--- config.mk ---
export PLATFORM = asap7
export DESIGN_NAME = poly1305_core
export DESIGN_NICKNAME = d
export VERILOG_FILES = /design/src/rtl/poly1305_core.sv
export SDC_FILE = /design/constraint.sdc
export NUM_CORES = 2
export LEC_CHECK = 0
export BUFFER_PORTS_ARGS = -buffer_cell BUFx3_ASAP7_75t_R
export CORE_UTILIZATION = 68
export CORNER = TC
export CTS_BUF_LIST = BUFx8_ASAP7_75t_R BUFx16f_ASAP7_75t_R
export CTS_CLUSTER_DIAMETER = 30
export CTS_CLUSTER_SIZE = 20
export DETAILED_ROUTE_END_ITERATION = 8
export GPL_TIMING_DRIVEN = 0
export PLACE_DENSITY = 0.87
export SYNTH_ARGS = -nofsm -noshare
export SYNTH_HDL_FRONTEND = slang
export SYNTH_SLANG_ARGS = --single-unit
--- constraint.sdc ---
# times in ps, capacitances in fF
create_clock -name clk_i -period 3250 [get_ports clk_i]
set_input_delay 325 -clock clk_i [delete_from_list [all_inputs] [get_ports clk_i]]
set_output_delay 325 -clock clk_i [all_outputs]
set_load 1 [all_outputs]
--- src/rtl/poly1305_core.sv ---
// rtl/poly1305_core.sv - Poly1305 block datapath: h = ((h + m_pad) * r) mod 2^130-5, tag = h + s
// Bit-serial multiply (one r bit per clock, MSB first) with per-step reduction keeps h < P.
module poly1305_core (
  input  logic         clk_i,
  input  logic         rst_ni,
  input  logic [127:0] r,
  input  logic [127:0] s,
  input  logic [127:0] m,
  input  logic [4:0]   mbytes,
  input  logic         ld,
  input  logic         first,
  input  logic         fb,
  output logic         busy,
  output logic [127:0] p,
  output logic         rdy
);

  localparam logic [131:0] P     = 132'h3_ffffffff_ffffffff_ffffffff_fffffffb;
  localparam logic [127:0] CLAMP = 128'h0ffffffc_0ffffffc_0ffffffc_0fffffff;

  typedef enum logic [2:0] {S_IDLE, S_ADD, S_MUL, S_END, S_FIN} state_t;

  state_t       r_state;
  logic [129:0] r_h;
  logic [129:0] r_a;
  logic [129:0] r_acc;
  logic [127:0] r_rq;
  logic [127:0] r_sq;
  logic [127:0] r_p;
  logic [128:0] r_mpad;
  logic         r_fb;
  logic         r_rdy;
  logic [6:0]   r_count;

  logic [4:0]   w_nb;
  logic [128:0] w_mpad;
  logic [131:0] w_add;
  logic [131:0] w_add_red;
  logic [131:0] w_t0;
  logic [131:0] w_t1;
  logic [131:0] w_t2;
  logic [127:0] w_tag;
  logic         w_unused;

  // Out-of-range byte counts on a final block fall back to a full block.
  assign w_nb = (fb && mbytes != 5'd0 && mbytes <= 5'd16) ? mbytes : 5'd16;

  always_comb begin
    w_mpad = '0;
    for (int i = 0; i < 16; i++) begin
      if (i < int'(w_nb)) w_mpad[8*i +: 8] = m[8*i +: 8];
    end
    w_mpad = w_mpad | (129'd1 << {w_nb, 3'b000});
  end

  assign w_add     = {2'b00, r_h} + {3'b000, r_mpad};
  assign w_add_red = (w_add >= P) ? (w_add - P) : w_add;

  // t = 2*acc + bit*a stays below 3P, so two conditional subtractions fully reduce it.
  assign w_t0 = {1'b0, r_acc, 1'b0} + (r_rq[r_count] ? {2'b00, r_a} : 132'd0);
  assign w_t1 = (w_t0 >= P) ? (w_t0 - P) : w_t0;
  assign w_t2 = (w_t1 >= P) ? (w_t1 - P) : w_t1;

  assign w_tag    = r_acc[127:0] + r_sq;
  assign w_unused = ^{w_add_red[131:130], w_t2[131:130]};

  always_ff @(posedge clk_i or negedge rst_ni) begin
    if (!rst_ni) begin
      r_state <= S_IDLE;
      r_h     <= '0;
      r_a     <= '0;
      r_acc   <= '0;
      r_rq    <= '0;
      r_sq    <= '0;
      r_p     <= '0;
      r_mpad  <= '0;
      r_fb    <= 1'b0;
      r_rdy   <= 1'b0;
      r_count <= '0;
    end else begin
      r_rdy <= 1'b0;
      case (r_state)
        S_IDLE: begin
          if (ld) begin
            r_mpad <= w_mpad;
            r_fb   <= fb;
            if (first) begin
              r_rq <= r & CLAMP;
              r_sq <= s;
              r_h  <= '0;
            end
            r_state <= S_ADD;
          end
        end
        S_ADD: begin
          r_a     <= w_add_red[129:0];
          r_acc   <= '0;
          r_count <= 7'd127;
          r_state <= S_MUL;
        end
        S_MUL: begin
          r_acc   <= w_t2[129:0];
          r_count <= r_count - 7'd1;
          if (r_count == 7'd0) r_state <= r_fb ? S_FIN : S_END;
        end
        S_END: begin
          r_h     <= r_acc;
          r_state <= S_IDLE;
        end
        S_FIN: begin
          r_h     <= r_acc;
          r_p     <= w_tag;
          r_rdy   <= 1'b1;
          r_state <= S_IDLE;
        end
        default: r_state <= S_IDLE;
      endcase
    end
  end

  assign busy = (r_state != S_IDLE);
  assign p    = r_p;
  assign rdy  = r_rdy;

endmodule
==> impl_metrics.py <==
metrics = {
    "timing": {
        "skew_ps": 18.2,
        "finalHoldViolations": 0,
        "slew_violations": 0,
        "layout_min_cycle_time_ps": 1921,
        "hold_slack_ps": 65.6,
        "grt_setup_unrepaired": "no",
        "setup_viol": 0,
        "worst_slew_pin_slew_ps": 288,
        "post-route-period-util_pct": 59.1,
        "fmax_mhz": 521,
        "fin_setup_tns_ps": 0,
        "relSlewSlack_pct": 9.99,
    },
    "synthesis": {
        "synth_cells": 9467,
        "synthTopCellsByCount": "927 x AO21x1, 893 x DFFASRHQNx1, 787 x INVx1",
        "synth_fa_ha_area_share_pct": 5.37,
        "synth_compound_area_share_pct": 24.1,
        "synth_area_leaders": "DFFASRHQNx1 28%, XOR2x2 6.8%, XNOR2x2 6.6%",
        "synth_area_per_cell_um2": 0.130,
        "synth_most_common_cell": "AO21x1",
        "yosys.area_share.simple_pct": 23.9,
        "synth.distinct_cells": 59,
        "ys_seq_area_share_pct": 27.6,
        "yosys_warnings": 1,
        "synth_comb_area_leader": "compound AO/OA/AOI/OAI gates",
        "synthFlopType": "DFFASRHQNx1",
        "synth.top_cell.area_share_pct": 27.6,
        "synth_top_area_cell": "DFFASRHQNx1",
        "synthArstFlopShare_pct": 100,
        "synth_seq_cells": 893,
        "syn_area_mm2": 0.00123,
        "synth_xor_area_share_pct": 13.4,
    },
    "hold_path": {
        "worstHoldStart": "r_h[6]",
        "hp-class": "reg -> reg",
    },
    "clocking": {
        "numCtsBuffers": 50,
        "insertion_delay_ps": 122,
        "cts_max_level": 2,
        "numClockSinks": 893,
        "cts_hold_buf": 0,
        "cts-root-buf": "BUFx8",
        "cts_setup_buffers": 0,
        "clock_path_buffers": 3,
        "cts_tree": "done",
        "cts.reportedPaths.clkPinSlew_ps": 26,
        "cts-resized-gates": 0,
    },
    "critical_path": {
        "r2r_cells": 41,
        "crit_family": "simple AND/OR/NAND/NOR gates",
        "r2r_end": "r_acc[104]",
        "startpoint_type": "flop",
        "crit_fanout": 10,
        "critPathKind": "reg -> reg",
        "crit_arrival_ps": 2012,
        "slowest_stage": "DFFASRHQNx1",
        "cp_num_cells": 41,
        "ff2ff_setup_slack_ps": 1329,
        "worstSetupEndpointType": "flop",
        "rr_startpoint": "r_count[0]",
        "cp-endpoint": "r_acc[104]",
        "cp.buffers_inverters": 7,
        "worstPathRequired_ps": 3342,
        "max_stage_delay_ps": 83,
        "cp-startpoint": "r_count[0]",
    },
    "drt": {
        "num_vias": 104000,
        "ant_nets": 0,
        "drt_wl_total_um": 38800,
        "firstDrtPassIters": 6,
        "drcViolationCount": 0,
        "vias_per_cell": 9.18,
        "routedWlPerCell_um": 3.43,
        "dr.first_iter.drc_count": 3240,
    },
    "power_and_ir_drop": {
        "p_sw_share_pct": 45.9,
        "cellPowerDensity_mw_per_mm2": 2170,
        "internal_power_mw": 1.57,
        "p_comb_share_pct": 68.5,
        "max-vdd-ir-drop_mv": 0.943,
        "p_clk_share_pct": 7.5,
        "leakage_nw": 1100,
        "seqPwrFrac_pct": 24.0,
        "p_sw_mw": 1.33,
    },
    "layout": {
        "n_fill_cell": 8819,
        "antenna_cells": 0,
        "nNetsFinal": 11300,
        "areaGrowthSynthToFinish_pct": 9.31,
        "drive_gt1_share_pct": 40.5,
    },
    "place": {
        "numPortBuffers": 498,
        "gp_congestion": 0.773,
        "hpwl_um": 32400,
    },
    "floorplan": {
        "die_w_um": 44.5,
        "pin_count": 524,
        "fp.coreArea_mm2": 0.00179,
        "die_y_um": 44.5,
        "die-area_mm2": 0.00198,
        "row_count": 156,
        "initial_core_util_pct": 68.7,
    },
    "flow_run": {
        "maxCapViolCount": 0,
    },
    "global_routing": {
        "grtUsageTotal_pct": 22.4,
        "grt_max_degree": 139,
        "grt_pass1_vias": 88600,
        "grt_pass1_wl_um": 54700,
        "overflow": 0,
    },
    "status": {
        "status": "complete, no violations",
    },
}
[through the flow]
step	instance area (um2)	std cells	total power [mW]	worst slack (ps)	utilization, %
finish	1340	11300	2.91	1329	75.1
CTS	1340	11300	2.85	1368	75.1
global placement	1320	11200	2.61	1393	74.0
global route	1340	11300	2.96	1315	75.1
detailed placement	1320	11300	2.64	1387	74.1
floorplan	1270	10400	2.29	1732	-
[power by group through the flow]
stage          clock (mW)  sequential [mW]  combinational, mW
6_report            0.219            0.698               1.99
5_1_grt             0.225            0.706               2.03
4_1_cts             0.215            0.694               1.94
3_5_place_dp            0            0.700               1.93
3_3_place_gp            0            0.702               1.91
2_1_floorplan           0            0.669               1.63
[area by class of cell]
class	count	area, um2	share of cell area (%)
multi-input cells	7327	819	61.1
flip-flops and latches	893	339	25.3
repair buffers	506	47.2	3.52
tie cells	893	39.1	2.91
plain buffers	458	34.6	2.58
inverters	788	34.5	2.57
clock buffers	50	15.3	1.14
well taps	391	11.4	0.851
clock inverters	4	1.20	0.0892
[kinds of logic after synthesis]
kind of cell	count (synthesis)
buffers and inverters	1246
AO/OA/AOI/OAI	2615
flip-flops	893
XOR/XNOR	1027
adder cells (fa/ha/maj)	500
AND/OR/NAND/NOR	3185
other	1
[cells in the final DEF, fill, tap and decap left out, types with 374 or more instances in the layout]
cell type / n
TIEHIx1: 893
INVx1: 787
DFFASRHQNx1: 893
NAND2x1: 655
AND3x1: 429
AND2x2: 643
BUFx2: 422
BUFx3: 522
MAJx2: 497
OA21x2: 524
OR2x2: 374
XOR2x2: 517
AO21x1: 927
NOR2x1: 410
XNOR2x2: 507
[layer usage]
| layer | routed length, um | share of wire (%) | GRT usage [%] | vias to the layer above |
|---|---|---|---|---|
| M7 | 44 | 0.11 | 0.205 | - |
| M3 | 17100 | 44 | 41.9 | 12200 |
| M4 | 8990 | 23 | 14.3 | 1618 |
| M5 | 1840 | 4.7 | 6.07 | 281 |
| M6 | 384 | 0.99 | 1.07 | 22 |
| M2 | 10400 | 27 | 48.0 | 54600 |
| M1 | - | - | - | 35100 |
[flip-flops by register name, indices dropped and copies added, names as in the netlist]
signal	cells
p	128
r_a	130
r_acc	130
r_count	7
r_fb	1
r_h	130
r_mpad	129
r_rq	106
r_sq	128
r_state	3
rdy	1
[how the worst min path moves through the flow]
| stage | to | slack (ps) | cells past startpoint |
|---|---|---|---|
| final | r_h[6] | 66 | 1 |
| after global placement | r_h[2] | 66 | 1 |
| after floorplan | r_a[66] | 60 | 1 |
| after detailed placement | r_h[6] | 67 | 1 |
| after global routing | r_h[6] | 69 | 1 |
| after CTS | r_state[2] | 63 | 2 |
Power figures use the tool's default switching activity.
